File: src/rtl/voice_scheduler_pkg.sv
// Shared types and constants for the voice scheduler: default widths, voice count,
// buffer state encoding and the round-robin pointer update.
package voice_scheduler_pkg;

  localparam int VS_NOTE_WIDTH     = 6;
  localparam int VS_DURATION_WIDTH = 6;
  localparam int VS_NUM_VOICES     = 3;

  typedef enum logic {
    VS_EMPTY   = 1'b0,
    VS_PENDING = 1'b1
  } vs_state_e;

  // Pointer moves to the voice after the one just granted, wrapping at 3.
  function automatic logic [1:0] next_rr(input logic [2:0] grant);
    logic [1:0] r;
    case (grant)
      3'b010:  r = 2'd2;
      3'b100:  r = 2'd0;
      default: r = 2'd1;
    endcase
    return r;
  endfunction

endpackage

File: src/rtl/voice_scheduler_if.sv
// Song-reader side of the scheduler: one {note, duration} offer per valid/ready handshake.
interface voice_scheduler_if
  import voice_scheduler_pkg::*;
#(
  parameter int NOTE_WIDTH     = VS_NOTE_WIDTH,
  parameter int DURATION_WIDTH = VS_DURATION_WIDTH
);

  logic                      in_valid;
  logic                      in_ready;
  logic [NOTE_WIDTH-1:0]     in_note;
  logic [DURATION_WIDTH-1:0] in_duration;

  modport master (
    output in_valid,
    output in_note,
    output in_duration,
    input  in_ready
  );

  modport slave (
    input  in_valid,
    input  in_note,
    input  in_duration,
    output in_ready
  );

endinterface

File: src/rtl/voice_scheduler_rr_pick3.sv
// Combinational round-robin picker over three voices: first free voice starting at rr.
module rr_pick3 (
  input  logic [2:0] free,
  input  logic [1:0] rr,
  output logic [2:0] grant,
  output logic       any_free
);

  always_comb begin
    grant    = 3'b000;
    any_free = |free;
    case (rr)
      2'd1: begin
        if (free[1])      grant = 3'b010;
        else if (free[2]) grant = 3'b100;
        else if (free[0]) grant = 3'b001;
      end
      2'd2: begin
        if (free[2])      grant = 3'b100;
        else if (free[0]) grant = 3'b001;
        else if (free[1]) grant = 3'b010;
      end
      default: begin
        if (free[0])      grant = 3'b001;
        else if (free[1]) grant = 3'b010;
        else if (free[2]) grant = 3'b100;
      end
    endcase
  end

endmodule

File: src/rtl/voice_scheduler.sv
// Voice scheduler: buffers one note from the song reader and issues it round-robin
// to a free note player, tracking player busy state from their done pulses.
module voice_scheduler
  import voice_scheduler_pkg::*;
#(
  parameter int NOTE_WIDTH     = VS_NOTE_WIDTH,
  parameter int DURATION_WIDTH = VS_DURATION_WIDTH,
  parameter int NUM_VOICES     = VS_NUM_VOICES
) (
  input  logic                      clk,
  input  logic                      reset,
  input  logic                      play,
  voice_scheduler_if.slave          song,
  input  logic [2:0]                voice_done,
  output logic [2:0]                load_note,
  output logic [NOTE_WIDTH-1:0]     note_one,
  output logic [NOTE_WIDTH-1:0]     note_two,
  output logic [NOTE_WIDTH-1:0]     note_three,
  output logic [DURATION_WIDTH-1:0] duration_one,
  output logic [DURATION_WIDTH-1:0] duration_two,
  output logic [DURATION_WIDTH-1:0] duration_three,
  output logic [2:0]                voice_busy,
  output logic                      all_idle
);

  vs_state_e                 state_q, state_d;
  logic [1:0]                rr_q, rr_d;
  logic [2:0]                busy_q, busy_d;
  logic [2:0]                load_q, load_d;
  logic [NOTE_WIDTH-1:0]     buf_note_q, buf_note_d;
  logic [DURATION_WIDTH-1:0] buf_dur_q, buf_dur_d;
  logic [NOTE_WIDTH-1:0]     note_q [NUM_VOICES];
  logic [NOTE_WIDTH-1:0]     note_d [NUM_VOICES];
  logic [DURATION_WIDTH-1:0] dur_q  [NUM_VOICES];
  logic [DURATION_WIDTH-1:0] dur_d  [NUM_VOICES];

  logic [2:0] grant;
  logic       any_free;
  logic       accept;
  logic       issue;

  rr_pick3 u_pick (
    .free     (~busy_q),
    .rr       (rr_q),
    .grant    (grant),
    .any_free (any_free)
  );

  // Ready depends only on state and play so the song reader never sees a loop through in_valid.
  assign song.in_ready = (state_q == VS_EMPTY) && play;
  assign accept        = song.in_valid && song.in_ready;
  assign issue         = (state_q == VS_PENDING) && play && any_free;

  always_comb begin
    state_d    = state_q;
    rr_d       = rr_q;
    buf_note_d = buf_note_q;
    buf_dur_d  = buf_dur_q;
    load_d     = 3'b000;
    note_d     = note_q;
    dur_d      = dur_q;
    // Set from an issue overrides a same-edge clear; the picker never grants a busy voice anyway.
    busy_d     = (busy_q & ~voice_done) | (issue ? grant : 3'b000);

    case (state_q)
      VS_EMPTY: begin
        if (accept) begin
          buf_note_d = song.in_note;
          buf_dur_d  = song.in_duration;
          // Zero duration is a rest: taken from the reader but never issued.
          if (song.in_duration != '0) state_d = VS_PENDING;
        end
      end
      VS_PENDING: begin
        if (issue) begin
          load_d  = grant;
          rr_d    = next_rr(grant);
          state_d = VS_EMPTY;
          for (int i = 0; i < NUM_VOICES; i++) begin
            if (grant[i]) begin
              note_d[i] = buf_note_q;
              dur_d[i]  = buf_dur_q;
            end
          end
        end
      end
      default: state_d = VS_EMPTY;
    endcase
  end

  always_ff @(posedge clk) begin
    if (reset) begin
      state_q    <= VS_EMPTY;
      rr_q       <= 2'd0;
      busy_q     <= 3'b000;
      load_q     <= 3'b000;
      buf_note_q <= '0;
      buf_dur_q  <= '0;
      for (int i = 0; i < NUM_VOICES; i++) begin
        note_q[i] <= '0;
        dur_q[i]  <= '0;
      end
    end else begin
      state_q    <= state_d;
      rr_q       <= rr_d;
      busy_q     <= busy_d;
      load_q     <= load_d;
      buf_note_q <= buf_note_d;
      buf_dur_q  <= buf_dur_d;
      note_q     <= note_d;
      dur_q      <= dur_d;
    end
  end

  assign load_note      = load_q;
  assign voice_busy     = busy_q;
  assign note_one       = note_q[0];
  assign note_two       = note_q[1];
  assign note_three     = note_q[2];
  assign duration_one   = dur_q[0];
  assign duration_two   = dur_q[1];
  assign duration_three = dur_q[2];
  assign all_idle       = (state_q == VS_EMPTY) && (busy_q == 3'b000);

endmodule

File: src/flat_wrapper.sv
// flat-port wrapper written by rule: the top's interface ports become plain ports
module voice_scheduler_flat import voice_scheduler_pkg::*;
#(
  parameter int NOTE_WIDTH     = VS_NOTE_WIDTH,
  parameter int DURATION_WIDTH = VS_DURATION_WIDTH,
  parameter int NUM_VOICES     = VS_NUM_VOICES
)
  (clk, reset, play, voice_done, load_note, note_one, note_two, note_three, duration_one, duration_two, duration_three, voice_busy, all_idle, song_in_valid, song_in_note, song_in_duration, song_in_ready);
  voice_scheduler_if #(.NOTE_WIDTH(NOTE_WIDTH), .DURATION_WIDTH(DURATION_WIDTH)) song_i ();
  input  logic clk;
  input  logic reset;
  input  logic play;
  input  logic [2:0] voice_done;
  output logic [2:0] load_note;
  output logic [NOTE_WIDTH-1:0] note_one;
  output logic [NOTE_WIDTH-1:0] note_two;
  output logic [NOTE_WIDTH-1:0] note_three;
  output logic [DURATION_WIDTH-1:0] duration_one;
  output logic [DURATION_WIDTH-1:0] duration_two;
  output logic [DURATION_WIDTH-1:0] duration_three;
  output logic [2:0] voice_busy;
  output logic all_idle;
  input wire logic [$bits(song_i.in_valid)-1:0] song_in_valid;
  input wire logic [$bits(song_i.in_note)-1:0] song_in_note;
  input wire logic [$bits(song_i.in_duration)-1:0] song_in_duration;
  output wire logic [$bits(song_i.in_ready)-1:0] song_in_ready;
  assign song_i.in_valid = song_in_valid;
  assign song_i.in_note = song_in_note;
  assign song_i.in_duration = song_in_duration;
  assign song_in_ready = song_i.in_ready;
  voice_scheduler #(.NOTE_WIDTH(NOTE_WIDTH), .DURATION_WIDTH(DURATION_WIDTH), .NUM_VOICES(NUM_VOICES)) u_core (.clk(clk), .reset(reset), .play(play), .song(song_i), .voice_done(voice_done), .load_note(load_note), .note_one(note_one), .note_two(note_two), .note_three(note_three), .duration_one(duration_one), .duration_two(duration_two), .duration_three(duration_three), .voice_busy(voice_busy), .all_idle(all_idle));
endmodule
File: config.mk
export PLATFORM = ihp-sg13g2
export DESIGN_NAME = voice_scheduler_flat
export DESIGN_NICKNAME = d
export VERILOG_FILES = /design/src/rtl/voice_scheduler_pkg.sv /design/src/rtl/voice_scheduler_if.sv /design/src/rtl/voice_scheduler_rr_pick3.sv /design/src/rtl/voice_scheduler.sv /design/src/flat_wrapper.sv
export SDC_FILE = /design/constraint.sdc
export NUM_CORES = 1
export LEC_CHECK = 0
export BUFFER_PORTS_ARGS = -buffer_cell sg13g2_buf_2
export CORE_MARGIN = 25
export CORE_UTILIZATION = 30
export CTS_CLUSTER_DIAMETER = 120
export CTS_CLUSTER_SIZE = 7
export DETAILED_ROUTE_END_ITERATION = 12
export SKIP_CTS_REPAIR_TIMING = 1
export SLEW_MARGIN = 20
export SYNTH_ARGS = -nofsm -noshare
export SYNTH_HDL_FRONTEND = slang
export SYNTH_HIERARCHICAL = 1
export SYNTH_SLANG_ARGS = --single-unit
File: constraint.sdc
create_clock -name clk -period 3.34 [get_ports clk]
set_input_delay 0.334 -clock clk [delete_from_list [all_inputs] [get_ports clk]]
set_output_delay 0.334 -clock clk [all_outputs]
set_load 0.03 [all_outputs]
File: ihp-sg13g2_excerpts/config.mk
# Some lines of ihp-sg13g2/config.mk
# The design's config.mk overrides what is set with ?=.
export DONT_USE_CELLS += \
sg13g2_lgcp_1 \
sg13g2_sighold \
sg13g2_slgcp_1 \
sg13g2_dfrbp_2
export IO_PLACER_V ?= Metal2
export IO_PLACER_H ?= Metal3
export CORE_MARGIN ?= 17.5
export PLACE_DENSITY ?= 0.65
export MIN_ROUTING_LAYER    ?= Metal2
export MAX_ROUTING_LAYER    ?= Metal5
File: ihp-sg13g2_excerpts/tech.lef
# Some lines of ihp-sg13g2/lef/sg13g2_tech.lef
LAYER Metal2
  TYPE ROUTING ;
  DIRECTION VERTICAL ;
  PITCH 0.48 ;
  WIDTH 0.20 ;
END Metal2
LAYER Metal3
  TYPE ROUTING ;
  DIRECTION HORIZONTAL ;
  PITCH 0.42 ;
  WIDTH 0.20 ;
END Metal3
LAYER Metal4
  TYPE ROUTING ;
  DIRECTION VERTICAL ;
  PITCH 0.48 ;
  WIDTH 0.20 ;
END Metal4
LAYER Metal5
  TYPE ROUTING ;
  DIRECTION HORIZONTAL ;
  PITCH 0.42 ;
  WIDTH 0.20 ;
END Metal5
# Some lines of ihp-sg13g2/lef/sg13g2_stdcell.lef
SITE CoreSite
  CLASS CORE ;
  SIZE 0.48 BY 3.78 ;
END CoreSite
File: ihp-sg13g2_excerpts/setRC.tcl
# Some lines of ihp-sg13g2/setRC.tcl
# Resistance in kohm and capacitance in pF, per um of wire. Final timing uses extracted values instead.
set_layer_rc -layer Metal2 -resistance 2.53519E-03 -capacitance 1.69121E-04
set_layer_rc -layer Metal3 -resistance 1.54329E-03 -capacitance 1.82832E-04
set_layer_rc -layer Metal4 -resistance 6.31424E-04 -capacitance 1.66454E-04
set_layer_rc -layer Metal5 -resistance 6.84051E-04 -capacitance 8.57431E-05
set_wire_rc -signal -resistance 2.07259E-03 -capacitance 1.73072E-04
set_wire_rc -clock -resistance 2.48603E-03 -capacitance 1.44812E-04
File: ihp-sg13g2_excerpts/cells.lib
/* Parts of the Liberty data used for synthesis and timing (excerpt, values as in the source).
   Cells: for some kinds of gate, the type with the most instances after synthesis of the first run.
   It also covers part of the worst setup path after synthesis of the first run. Some of that path's
   arcs have their delay table, with only the index points near the path's slews and loads. Of an
   arc's conditions, only those that set its delay on the path are kept. The other tables are
   samples, cut to their first index points. Everything else is left out. */
/* ihp-sg13g2/lib/sg13g2_stdcell_typ_1p20V_25C.lib */
library (sg13g2_stdcell_typ_1p20V_25C) {
  delay_model : table_lookup;
  capacitive_load_unit (1,pf);
  leakage_power_unit : "1pW";
  time_unit : "1ns";
  voltage_unit : "1V";
  nom_temperature : 25;
  nom_voltage : 1.2;
  operating_conditions (sg13g2_stdcell_typ_1p20V_25C) {
    process : 1;
    temperature : 25;
    voltage : 1.2;
  }
  power_lut_template (POWER_7x7ds1) {
    variable_1 : input_transition_time;
    variable_2 : total_output_net_capacitance;
  }
  lu_table_template (TIMING_DELAY_7x7ds1) {
    variable_1 : input_net_transition;
    variable_2 : total_output_net_capacitance;
  }
  power_lut_template (passive_POWER_7x1ds1) {
    variable_1 : input_transition_time;
  }
  cell (sg13g2_a21oi_1) {
    area : 9.072;
    cell_leakage_power : 114.477;
    pin (Y) {
      direction : "output";
      function : "!((A1*A2)+B1)";
    }
    pin (A1) {
      direction : "input";
      capacitance : 0.00301392;
    }
    pin (A2) {
      direction : "input";
      capacitance : 0.00304949;
    }
    pin (B1) {
      direction : "input";
      capacitance : 0.00287829;
    }
  }
  cell (sg13g2_a221oi_1) {
    area : 14.5152;
    pin (Y) {
      direction : "output";
      function : "!((A1*A2)+(B1*B2)+C1)";
      timing () {
        related_pin : "B1";
        timing_sense : negative_unate;
        timing_type : combinational;
        when : "(A1 * !A2 * B2 * !C1)";
        cell_rise (TIMING_DELAY_7x7ds1) {
          index_1 ("0.0186, 0.0966");
          index_2 ("0.001, 0.0234");
          values ( \
            "0.0954356, 0.296232", \
            "0.122105, 0.32595" \
          );
        }
      }
    }
    pin (A1) {
      direction : "input";
      capacitance : 0.00296655;
    }
    pin (A2) {
      direction : "input";
      capacitance : 0.00300247;
    }
    pin (B1) {
      direction : "input";
      capacitance : 0.00292453;
    }
    pin (B2) {
      direction : "input";
      capacitance : 0.00302059;
    }
    pin (C1) {
      direction : "input";
      capacitance : 0.0028559;
    }
  }
  cell (sg13g2_and2_1) {
    area : 9.072;
    pin (X) {
      direction : "output";
      function : "(A*B)";
      timing () {
        related_pin : "B";
        timing_sense : positive_unate;
        timing_type : combinational;
        cell_fall (TIMING_DELAY_7x7ds1) {
          index_1 ("0.0186, 0.0966");
          index_2 ("0.001, 0.0234");
          values ( \
            "0.0614448, 0.117965", \
            "0.0973659, 0.155017" \
          );
        }
      }
    }
    pin (A) {
      direction : "input";
      capacitance : 0.00254256;
    }
    pin (B) {
      direction : "input";
      capacitance : 0.00253612;
    }
  }
  cell (sg13g2_buf_2) {
    area : 9.072;
    pin (X) {
      direction : "output";
      function : "A";
      timing () {
        related_pin : "A";
        timing_sense : positive_unate;
        timing_type : combinational;
        cell_fall (TIMING_DELAY_7x7ds1) {
          index_1 ("0.174, 0.3294");
          index_2 ("0.001, 0.0468, 0.078");
          values ( \
            "0.121182, 0.185907, 0.221283", \
            "0.154834, 0.224317, 0.259635" \
          );
        }
      }
    }
    pin (A) {
      direction : "input";
      capacitance : 0.00261926;
    }
  }
  cell (sg13g2_dfrbpq_1) {
    area : 48.9888;
    cell_leakage_power : 510.516;
    pin (Q) {
      direction : "output";
      function : "IQ";
      timing () {
        related_pin : "CLK";
        timing_sense : non_unate;
        timing_type : rising_edge;
        cell_rise (TIMING_DELAY_7x7ds1) {
          index_1 ("0.0186, 0.0966");
          index_2 ("0.001, 0.0234, 0.039");
          values ( \
            "0.156312, 0.221556, 0.264872", \
            "0.193883, 0.259702, 0.303134" \
          );
        }
      }
    }
    pin (CLK) {
      direction : "input";
      capacitance : 0.00276968;
      internal_power () {
        rise_power (passive_POWER_7x1ds1) {
          index_1 ("0.0186, 0.0966, 0.174");
          values ( \
            "0.0110468, 0.0106605, 0.0106869" \
          );
        }
      }
    }
    pin (D) {
      direction : "input";
      capacitance : 0.00141962;
    }
    pin (RESET_B) {
      direction : "input";
      capacitance : 0.00508666;
    }
    ff (IQ,IQN) {
      clear : "RESET_B'";
      clocked_on : "CLK";
      next_state : "D";
    }
  }
  cell (sg13g2_inv_1) {
    area : 5.4432;
    pin (Y) {
      direction : "output";
      function : "!(A)";
      timing () {
        related_pin : "A";
        timing_sense : negative_unate;
        timing_type : combinational;
        cell_fall (TIMING_DELAY_7x7ds1) {
          index_1 ("0.0966, 0.174, 0.3294");
          index_2 ("0.001, 0.0234");
          values ( \
            "0.0396842, 0.11785", \
            "0.0504068, 0.151895", \
            "0.0639681, 0.20284" \
          );
        }
      }
    }
    pin (A) {
      direction : "input";
      capacitance : 0.00286745;
    }
  }
  cell (sg13g2_nand2_1) {
    area : 7.2576;
    cell_leakage_power : 81.2456;
    pin (Y) {
      direction : "output";
      function : "!(A*B)";
      internal_power () {
        related_pin : "B";
        rise_power (POWER_7x7ds1) {
          index_1 ("0.0186, 0.0966, 0.174");
          index_2 ("0.001, 0.0234");
          values ( \
            "0.00191815, 0.00206323", \
            "0.00176814, 0.00192937", \
            "0.00188254, 0.00186873" \
          );
        }
      }
    }
    pin (A) {
      direction : "input";
      capacitance : 0.00288593;
    }
    pin (B) {
      direction : "input";
      capacitance : 0.00297812;
    }
  }
  cell (sg13g2_nand4_1) {
    area : 10.8864;
    pin (Y) {
      direction : "output";
      function : "!(A*B*C*D)";
      timing () {
        related_pin : "A";
        timing_sense : negative_unate;
        timing_type : combinational;
        cell_fall (TIMING_DELAY_7x7ds1) {
          index_1 ("0.174, 0.3294");
          index_2 ("0.001, 0.0234");
          values ( \
            "0.101703, 0.302745", \
            "0.128065, 0.362824" \
          );
        }
      }
    }
    pin (A) {
      direction : "input";
      capacitance : 0.00287103;
    }
    pin (B) {
      direction : "input";
      capacitance : 0.00301034;
    }
    pin (C) {
      direction : "input";
      capacitance : 0.00302907;
    }
    pin (D) {
      direction : "input";
      capacitance : 0.00299934;
    }
  }
  cell (sg13g2_or2_1) {
    area : 9.072;
    pin (X) {
      direction : "output";
      function : "(A+B)";
      timing () {
        related_pin : "B";
        timing_sense : positive_unate;
        timing_type : combinational;
        cell_fall (TIMING_DELAY_7x7ds1) {
          index_1 ("0.0186, 0.0966, 0.174");
          index_2 ("0.001, 0.0234");
          values ( \
            "0.0860163, 0.150795", \
            "0.117977, 0.183621", \
            "0.140645, 0.207804" \
          );
        }
      }
    }
    pin (A) {
      direction : "input";
      capacitance : 0.00246875;
    }
    pin (B) {
      direction : "input";
      capacitance : 0.00229712;
    }
  }
}
Word-level counts from Yosys, hierarchy flattened
Cells that the tools add are included.
{"block": "word_totals", "reg_bits": 57, "latch_bits": 0, "ram_bits": 0, "romBits": 0, "out_inout_bits": 44, "n_memories": 0}
{"block": "classes", "add_sub_neg": 0, "n_mul": 0, "div_mod_pow": 0, "magnitude_cmp": 0, "n_eq_ne": 4, "n_shift": 0, "n_mux": 16, "bitwise": 5, "reduce_logical": 14}
{"op": "3-bit two-way mux", "n": 7}
{"op": "3-bit AND reduction", "n": 3}
{"op": "3-bit inverter", "n": 2}
{"op": "3-bit case mux with 2 select lines", "n": 1}
{"op": "6-bit nonzero test", "n": 1}
{"op": "1-bit logical AND", "n": 5}
{"op": "1-bit two-way mux", "n": 4}
{"op": "2-bit two-way mux", "n": 2}
{"op": "2-bit case mux with 2 select lines", "n": 1}
{"op": "2-bit AND reduction", "n": 2}
{"op": "3-bit AND", "n": 1}
{"op": "3-bit by 2-bit == test with 1-bit output (second input constant)", "n": 1}
{"op": "3-bit == test (second input constant)", "n": 1}
{"op": "3-bit logical NOT", "n": 1}
{"op": "3-bit bitwise OR", "n": 1}
{"op": "3-bit OR reduction", "n": 1}
{"op": "2-bit by 1-bit == test with 1-bit output (second input constant)", "n": 1}
{"op": "2-bit == test (second input constant)", "n": 1}
{"op": "1-bit case mux with 2 select lines", "n": 1}
{"op": "2-bit OR reduction", "n": 1}
{"op": "1-bit inverter", "n": 1}

Longest topological paths before layout
Gate-level depths: netlist of the first run.
{"block": "depth", "depth_word": 7, "mapped_depth": 8}

Cells and area by module
The synthesis of the first run kept the hierarchy.
{"module": "voice_scheduler", "instances": 1, "cells_per_inst": 241, "area_per_inst_um2": 4490.6, "seq_area_each_um2": 2792.4}
{"module": "rr_pick3", "instances": 1, "cells_per_inst": 14, "area_per_inst_um2": 119.8, "seq_area_each_um2": 0.0}

Worst setup path after synthesis of the first run
OpenSTA, ideal clock, no wires.
{"block": "synth_path", "kind": "reg-to-reg", "start": "register u_core.busy_q[2], in the netlist u_core/voice_busy[2]", "end": "register u_core.note_q, in the netlist u_core/note_two[4]", "setup_ns": 0.127, "arrival_ns": 1.229, "setup_slack_ns": 1.985, "path_stages_with_launch": 9, "period_less_slack_ns": 1.355, "cell_sequence": "dfrbpq_1 > inv_1 > and2_1 > or2_1 > a221oi_1 > nand4_1 > buf_2 > nand2_1 > a21oi_1"}
{"block": "synth_between", "elab_chain_cells": 4, "elab_cells_between_ends": 6, "cone_classes": "mux (2); bitwise (1); reduce/logical (3)"}
{"item": "start: declaration", "line_no": "voice_scheduler.sv:28", "rtl": "logic [2:0] busy_q, busy_d;"}
{"item": "start signal: assignment", "line_no": "voice_scheduler.sv:106", "rtl": "busy_q <= busy_d;"}
{"item": "3-bit inverter", "line_no": "voice_scheduler.sv:43", "rtl": ".free (~busy_q),"}
{"item": "3-bit two-way mux", "line_no": "voice_scheduler_rr_pick3.sv:19", "rtl": "if (free[2]) grant = 3'b100;"}
{"item": "3-bit case mux with 2 select lines", "line_no": "voice_scheduler_rr_pick3.sv:12", "rtl": "case (rr)"}
{"item": "via u_core.grant[1]", "line_no": "voice_scheduler.sv:37", "rtl": "logic [2:0] grant;"}
{"item": "3-bit AND reduction (no source line)"}
{"item": "end signal: assignment", "line_no": "voice_scheduler.sv:110", "rtl": "note_q <= note_d;"}
{"item": "end: declaration", "line_no": "voice_scheduler.sv:32", "rtl": "logic [NOTE_WIDTH-1:0] note_q [NUM_VOICES];"}
The timed path passes the listed nets, and every way through them passes these cells.
A chain may end at the register's enable or synchronous reset.

Worst setup path after layout of the first run
{"block": "layout_path", "start": "register u_core.busy_q[0], in the netlist u_core/voice_busy[0]", "end": "register u_core.note_q, in the netlist u_core/note_three[3]"}
{"block": "layout_between", "elab_chain_cells": 4, "elab_cells_between_ends": 6, "cone_classes": "mux (2); bitwise (1); reduce/logical (3)"}
{"item": "3-bit inverter", "line_no": "voice_scheduler.sv:43"}
{"item": "3-bit two-way mux", "line_no": "voice_scheduler_rr_pick3.sv:24", "rtl": "if (free[0]) grant = 3'b001;"}
{"item": "3-bit case mux with 2 select lines", "line_no": "voice_scheduler_rr_pick3.sv:12"}
{"item": "via u_core.grant[2]", "line_no": "voice_scheduler.sv:37"}
{"item": "3-bit AND reduction (no source line)"}
The timed path passes the listed nets, and every way through them passes these cells.

Use of the excerpt's cells after synthesis of the first run
{"cell": "nand2_1", "n": 76, "area_um2": 551.6}
{"cell": "dfrbpq_1", "n": 57, "area_um2": 2792.4}
{"cell": "a21oi_1", "n": 41, "area_um2": 372.0}
{"cell": "inv_1", "n": 8, "area_um2": 43.5}
{"cell": "buf_2", "n": 5, "area_um2": 45.4}
{"cell": "nand4_1", "n": 3, "area_um2": 32.7}
{"cell": "a221oi_1", "n": 2, "area_um2": 29.0}
{"cell": "and2_1", "n": 1, "area_um2": 9.1}
{"cell": "or2_1", "n": 1, "area_um2": 9.1}
{"cell": "other types (18)", "n": 61, "area_um2": 725.8}
{"cell": "total", "n": 255, "area_um2": 4610.4}

Worst setup path after synthesis of the first run, arc by arc
OpenSTA, ideal clock, no wires.
{"block": "synth_launch", "kind": "reg-to-reg", "launch_clock_arrival_ns": 0.0000}
{"cell": "dfrbpq_1", "pins": "CLK->Q", "edges": "rise->rise", "input_transition_ns": 0.0000, "output_load_pF": 0.0390, "cell_delay_ns": 0.2557, "t_out_ns": 0.2557}
{"cell": "inv_1", "pins": "A->Y", "edges": "rise->fall", "input_transition_ns": 0.1655, "output_load_pF": 0.0053, "cell_delay_ns": 0.0682, "t_out_ns": 0.3239}
{"cell": "and2_1", "pins": "B->X", "edges": "fall->fall", "input_transition_ns": 0.0485, "output_load_pF": 0.0052, "cell_delay_ns": 0.0858, "t_out_ns": 0.4098}
{"cell": "or2_1", "pins": "B->X", "edges": "fall->fall", "input_transition_ns": 0.0282, "output_load_pF": 0.0029, "cell_delay_ns": 0.0955, "t_out_ns": 0.5053}
{"cell": "a221oi_1", "pins": "B1->Y", "edges": "fall->rise", "input_transition_ns": 0.0282, "output_load_pF": 0.0138, "cell_delay_ns": 0.2140, "t_out_ns": 0.7193}
{"cell": "nand4_1", "pins": "A->Y", "edges": "rise->fall", "input_transition_ns": 0.2396, "output_load_pF": 0.0140, "cell_delay_ns": 0.2379, "t_out_ns": 0.9572}
{"cell": "buf_2", "pins": "A->X", "edges": "fall->fall", "input_transition_ns": 0.2132, "output_load_pF": 0.0290, "cell_delay_ns": 0.1700, "t_out_ns": 1.1272}
{"cell": "nand2_1", "pins": "B->Y", "edges": "fall->rise", "input_transition_ns": 0.0615, "output_load_pF": 0.0031, "cell_delay_ns": 0.0475, "t_out_ns": 1.1747}
{"cell": "a21oi_1", "pins": "A2->Y", "edges": "rise->fall", "input_transition_ns": 0.0409, "output_load_pF": 0.0014, "cell_delay_ns": 0.0538, "t_out_ns": 1.2285}
{"block": "synth_capture", "arrival_ns": 1.2285, "t_required_ns": 3.2132, "setup_slack_ns": 1.9846}

==> results of run 1 <==
-- final timing paths --
kind,start,end,slack [ns],cells past startpoint
worst max-delay path,u_core/voice_busy[0],u_core/note_three[3],1.66,8
worst min-delay path,reset,u_core/buf_note_q[3],0.18,2
worst max register to register,u_core/voice_busy[0],u_core/note_three[3],1.66,8
worst min register to register,u_core/note_three[1],u_core/note_three[1],0.30,2
-- synthesized netlist by cell type, types with 3 or more instances --
library cell / number / area [µm²]
buf_2: 5 / 45.4
mux2_1: 12 / 218
nand4_1: 3 / 32.7
nand2b_1: 4 / 36.3
nor2b_1: 15 / 136
dfrbpq_1: 57 / 2790
nand2_1: 76 / 552
nor2_1: 4 / 29.0
inv_1: 8 / 43.5
buf_1: 6 / 43.5
and4_1: 3 / 43.5
a21oi_1: 41 / 372
-- power groups by stage --
stage          Combinational (mW)  Clock [mW]  Sequential [mW]
4_1_cts                    0.0621       0.585            0.943
3_5_place_dp               0.0619           0            0.953
5_1_grt                    0.0700       0.619            0.944
3_3_place_gp               0.0612           0            0.952
6_report                   0.0627       0.575            0.943
2_1_floorplan              0.0438           0            0.952
-- through the flow --
| stage | hold slack [ns] | area, µm² |
|---|---|---|
| detailed placement | 0.289 | 5540 |
| global route | 0.168 | 5970 |
| finish | 0.180 | 5970 |
| CTS | 0.171 | 5970 |
| global placement | 0.284 | 5540 |
| floorplan | 0.285 | 5020 |
-- cell type report --
class | count | share of cell area
clock buffers | 17 | 0.0657
inverters | 8 | 0.00730
flip-flops and latches | 57 | 0.468
tie cells | 57 | 0.0693
clock inverters | 7 | 0.00638
repair buffers | 79 | 0.115
multi-input cells | 174 | 0.268
-- flip-flops by register name, indices dropped and copies added, names as in the netlist --
name,cells
u_core/buf_dur_q,6
u_core/buf_note_q,6
u_core/duration_one,6
u_core/duration_three,6
u_core/duration_two,6
u_core/load_note,3
u_core/note_one,6
u_core/note_three,6
u_core/note_two,6
u_core/rr_q,2
u_core/state_q,1
u_core/voice_busy,3
-- worst max-delay path, stage by stage, from the launching register on --
cell and delay [ns]:
dfrbpq_1 0.22, inv_1 0.07, inv_1 0.07, o21ai_1 0.09, a21oi_1 0.19, nand4_1 0.51, buf_1 0.26, nand2_1 0.08
a21oi_1 0.07
-- cells by family (layout without fill, tap and decap cells) --
group / Yosys count / after routing
DFF: 57 / 57
buffers and inverters: 23 / 111
AOI/OAI and AO/OA: 46 / 46
and+or+nand+nor: 115 / 115
xor gates and xnor gates: 1 / 1
muxes: 12 / 12
other: 1 / 57
-- cell usage in the layout, fill, tap and decap left out, drive strengths merged --
cell type  netlist  routed
inv              8      15
o21ai            1       1
and2             1       1
nor3             2       2
nand4            3       3
nor2b           15      15
xnor2            1       1
or4              1       1
a21oi           42      42
nor2             4       4
dfrbpq          57      57
nand2b           4       4
nand3            2       2
tiehi            1      57
nor4             2       2
buf             15      96
or2              1       1
a21o             1       1
nand3b           1       1
a221oi           2       2
nand2           76      76
mux2            12      12
and4             3       3
-- per-layer routing --
metal / routed length, µm / up-vias / track usage
Metal1: - / 1121 / -
Metal2: 5530 / 921 / 0.113
Metal3: 4850 / 10 / 0.0819
Metal4: 25 / 0 / 0
Metal5: 0 / - / 0
==> metrics.csv, run 1 <==
metric;value;unit
# clock sinks;57;
Mapped Avg Cell Area;18.1;µm²
failing checks;max-fanout violations;
Worst Skew;0.00510;ns
final hold violation count;0;
max-fanout violation count;1;
register area;2790;µm²
Die Area;30300;µm²
IO Pins;63;
gp weighted congestion;0.506;
num rows;32;
number of global-route vias before repair;2244;
fillers;962;
Core Box Area;14900;µm²
Net Sw Power;250;µW
Arrival @ worst endpoint;1.89;ns
register share of total power;0.597;
initial antenna violation count;0;
Combinational Power Share;0.040;
GRT overflow;0;
Clk pwr share;0.364;
Final WS setup;1.66;ns
Req. time, crit path;3.55;ns
footprint of the multi-input gates;1600;µm²
Crit. End Element;flip-flop;
Nets;413;
Max Cap Viol;0;
Placed Instances;375;
mux contribution to synthesized area;0.0472;
switching share of total power;0.158;
Min-Delay Path Class;input port to flip-flop;
Synth cell types;27;
pre-CTS setup slack;1.66;ns
total power;1.58;mW
Synth Flop Type;dfrbpq_1;
Mapped Cells;255;
Starting Density;0.309;
Setup-failing EPs final;0;
outcome;complete, but fails checks;
Lkg Pwr;582;nW
clock latency on the worst-skew pair;0.33;ns
Clock Tree Root;buf_4;
Slew Viols, Final;0;
fmax;596;MHz
largest family of logic cells by synthesized area;simple AND/OR/NAND/NOR gates;
Detailed Route Iter0 Violations;123;
xor and xnor area share after synthesis;0.00315;
area growth from synthesis to final layout;29.4;%
crit share post-route;0.503;
clock-pin slew on the worst setup and hold paths;0.03;ns
GR Util All Layers;0.0478;
Compound-Gate Fraction of Synth Area;0.0948;
register bit total from synthesis;57;
Port-buffer cells;62;
worst-path fanout max;8;
Max-slew headroom;0.756;
Die X-Extent;174;µm
Die H;174;µm
Pwr Density;265;nW/µm²
first-pass GRT wire length;15800;µm
Util after Layout;0.400;
maximum vdd ir drop;2.90;mV
critical path class;flip-flop to flip-flop;
wire length per cell;26.1;µm
Well Taps;0;
Slew @ Worst Pin;0.612;ns
internal power;1.33;mW
n_diodes;0;
largest net degree at the start of global routing;17;
CTS tree;built;
via density per instance;5.14;
DRT Pass-1 Iters;4;
RSZ-0062 raised after global routing;false;
DRT Wirelength;10400;µm
Final TNS setup;0;ns
post-synthesis simple-gate area fraction;0.202;
startpoint types;flip-flop;
DR vias;2052;
CTS max path bufs;2;
fin crit period;1.68;ns
H-tree level count;4;
Netlist Area Pre-Place;4610;µm²
dpl hpwl;8150;µm
Ys Warns;5;
Layout Cells excl Fill;399;
residual DRC count;0;
cts bufs inserted;17;
share of cells above drive strength 1;0.201;
DRT antenna net count;0;
Seq/Total Area, Yosys;0.606;
Power figures use the tool's default switching activity.
==> run 2, diff against run 1 <==
==> constraint.sdc (replaced) <==
create_clock -name clk -period 1.6 [get_ports clk]
set_input_delay 0.16 -clock clk [delete_from_list [all_inputs] [get_ports clk]]
set_output_delay 0.16 -clock clk [all_outputs]
set_load 0.03 [all_outputs]
==> run 2 against run 1 <==
The flow still finishes with violations (max-fanout violations). Final cell count up 1.8%. Largest power group unchanged. Via count down 0.15%. Critical path depth rose by 1. Routed wire length shrank 1.9%. Design area rose by 1.6%. Maximum frequency rose by 23%. Non-clock buffer count up 7. Worst setup slack worse by 1.4 ns. Register-to-register slack worse by 1.4 ns. First-iteration DRC count down 41%. Total power grew 110%. Die area unchanged. Largest cell class unchanged.
==> metrics.csv, run 2 (same netlist as run 1, synthesis figures left out) <==
metric;value;unit;change
outcome;complete, but fails checks;;
failing checks;max-fanout violations;;
cts bufs inserted;17;;unchanged
Placed Instances;381;;+1.6%
final hold violation count;0;;unchanged
gp weighted congestion;0.504;;-0.45%
Arrival @ worst endpoint;1.57;ns;-0.32 ns
worst-path fanout max;8;;unchanged
Largest delay share family, worst path;buffers and inverters;;
max-fanout violation count;1;;unchanged
Crit path largest cell delay;0.21;ns;-0.30 ns
register-to-register setup slack;0.24;ns;-1.42 ns
fmax;733;MHz;+23%
residual DRC count;0;;unchanged
Detailed Route Iter0 Violations;72;;-41%
internal power;2.78;mW;+110%
Slew @ Worst Pin;0.269;ns;-0.343 ns
Hold Crit Depth;3;;+1
most frequent cells in the layout;nand2_1, buf_2, dfrbpq_1, tiehi, a21oi_1;;
RSZ-0062 raised after global routing;false;;
wire length per cell;25.1;µm;-3.6%
startpoint types;flip-flop;;
crit path buf inv count;3;;unchanged
Combinational Power Share;0.042;;+0.002
Metal3 Routed Length;4700;µm;-3.0%
Metal4 WL;143;µm;+470%
Setup-failing EPs final;0;;unchanged
Layout Cells excl Fill;406;;+1.8%
largest net degree at the start of global routing;17;;unchanged
DRT antenna net count;0;;unchanged
CP startpoint;u_core/voice_busy[2];;
Slew Viols, Final;0;;unchanged
Final TNS setup;0;ns;unchanged
via density per instance;5.05;;-1.9%
Port-buffer cells;62;;unchanged
Lkg Pwr;575;nW;-1.3%
Die X-Extent;174;µm;unchanged
WL Metal2;5360;µm;-3.1%
register share of total power;0.598;;about the same
most used cell, CP;buf_1;;
CTS max path bufs;2;;unchanged
Die Area;30300;µm²;unchanged
DR vias;2049;;-0.15%
FF-to-FF path depth;9;;+1
Clk pwr share;0.361;;-0.003
share of cells above drive strength 1;0.207;;+0.00640
Req. time, crit path;1.80;ns;-1.75 ns
Min-Delay Path Class;input port to flip-flop;;
crit share post-route;0.852;;+0.350
crit path to;u_core/duration_two[2];;
switching share of total power;0.155;;-0.00292
number of global-route vias before repair;2192;;-2.3%
DRT Wirelength;10200;µm;-1.9%
Well Taps;0;;unchanged
num rows;32;;unchanged
commonest non-fill, non-tap cell in the layout;nand2_1;;
DRT Pass-1 Iters;4;;unchanged
Nets;420;;+1.7%
Max-slew headroom;0.893;;+0.137
dpl hpwl;8060;µm;-1.2%
fin crit period;1.36;ns;-0.315 ns
CTS tree;built;;
R2R Path Start;u_core/voice_busy[2];;
GR Util All Layers;0.0476;;-0.000223
# clock sinks;57;;unchanged
clock-pin slew on the worst setup and hold paths;0.03;ns;about the same
initial antenna violation count;0;;unchanged
Net Sw Power;512;µW;+100%
Worst Skew;0.00504;ns;-0.0000662 ns
first-pass GRT wire length;15600;µm;-1.3%
IO Pins;63;;unchanged
Die H;174;µm;unchanged
n_diodes;0;;unchanged
H-tree level count;4;;unchanged
maximum vdd ir drop;12.2;mV;+320%
area growth from synthesis to final layout;31.5;%;
Pwr Density;543;nW/µm²;+100%
critical path cell sequence;inv_1, and2_1, or2_1, a221oi_1, buf_1, nand4_1, buf_1, nand2_1, a21oi_1;;
critical path depth;9;;+1
Clock Tree Root;buf_4;;
clock latency on the worst-skew pair;0.33;ns;about the same
Max Cap Viol;0;;unchanged
critical path class;flip-flop to flip-flop;;
Starting Density;0.309;;unchanged
slowest CP cell;dfrbpq_1;;
Crit. End Element;flip-flop;;
GRT overflow;0;;unchanged
worst flop-to-flop path endpoint;u_core/duration_two[2];;
Core Box Area;14900;µm²;unchanged
Hold WS;0.0369;ns;-0.143 ns
-- run 2: how the worst min path moves through the flow --
| stage | start | endpoint | slack [ns] |
|---|---|---|---|
| after floorplan | u_core/rr_q[0] | u_core/rr_q[0] | 0.29 |
| after global placement | u_core/note_two[4] | u_core/note_two[4] | 0.29 |
| after detailed placement | u_core/duration_three[3] | u_core/duration_three[3] | 0.29 |
| after CTS | reset | u_core/note_one[0] | 0.003 |
| after global routing | voice_done[2] | u_core/voice_busy[2] | 0.02 |
| final | voice_done[1] | u_core/voice_busy[1] | 0.04 |
-- run 2: area by class of cell --
class                           count  area, µm²
Fill cell                         968       8860
Sequential cell                    57       2790
Multi-Input combinational cell    174       1600
Timing Repair Buffer               86        782
Tie cell                           57        414
Clock buffer                       17        392
Inverter                            8       43.5
Clock inverter                      7       38.1
-- run 2: metrics by stage --
| stage | power [mW] | cell area, µm² | worst slack, ns | util |
|---|---|---|---|---|
| after detailed placement | 2.12 | 5620 | 0.226 | 0.376 |
| after floorplan | 2.08 | 5020 | 0.245 | - |
| after global routing | 3.41 | 6060 | 0.0897 | 0.406 |
| after CTS | 3.32 | 6050 | 0.209 | 0.405 |
| after global placement | 2.12 | 5620 | 0.271 | 0.376 |
| final | 3.29 | 6060 | 0.236 | 0.406 |
-- run 2: per-layer routing --
layer	GRT usage	share of wire	up-vias
Metal5	0	0	-
Metal4	0.000580	0.014	0
Metal3	0.0792	0.46	36
Metal2	0.114	0.53	878
Metal1	-	-	1135
-- run 2: power groups by stage --
stage	Combinational [mW]	Sequential (mW)	Clock, mW
final	0.137	1.97	1.19
after global routing	0.154	1.97	1.29
after CTS	0.135	1.97	1.21
after detailed placement	0.134	1.99	0
after global placement	0.132	1.99	0
after floorplan	0.0914	1.99	0
-- run 2: worst register-to-register path, delay by kind of cell (launching register included) --
family	cells	stage delay, ns
and+or+nand+nor	4	0.38
AOI/OAI and AO/OA	2	0.24
DFF	1	0.21
buffers and inverters	3	0.41
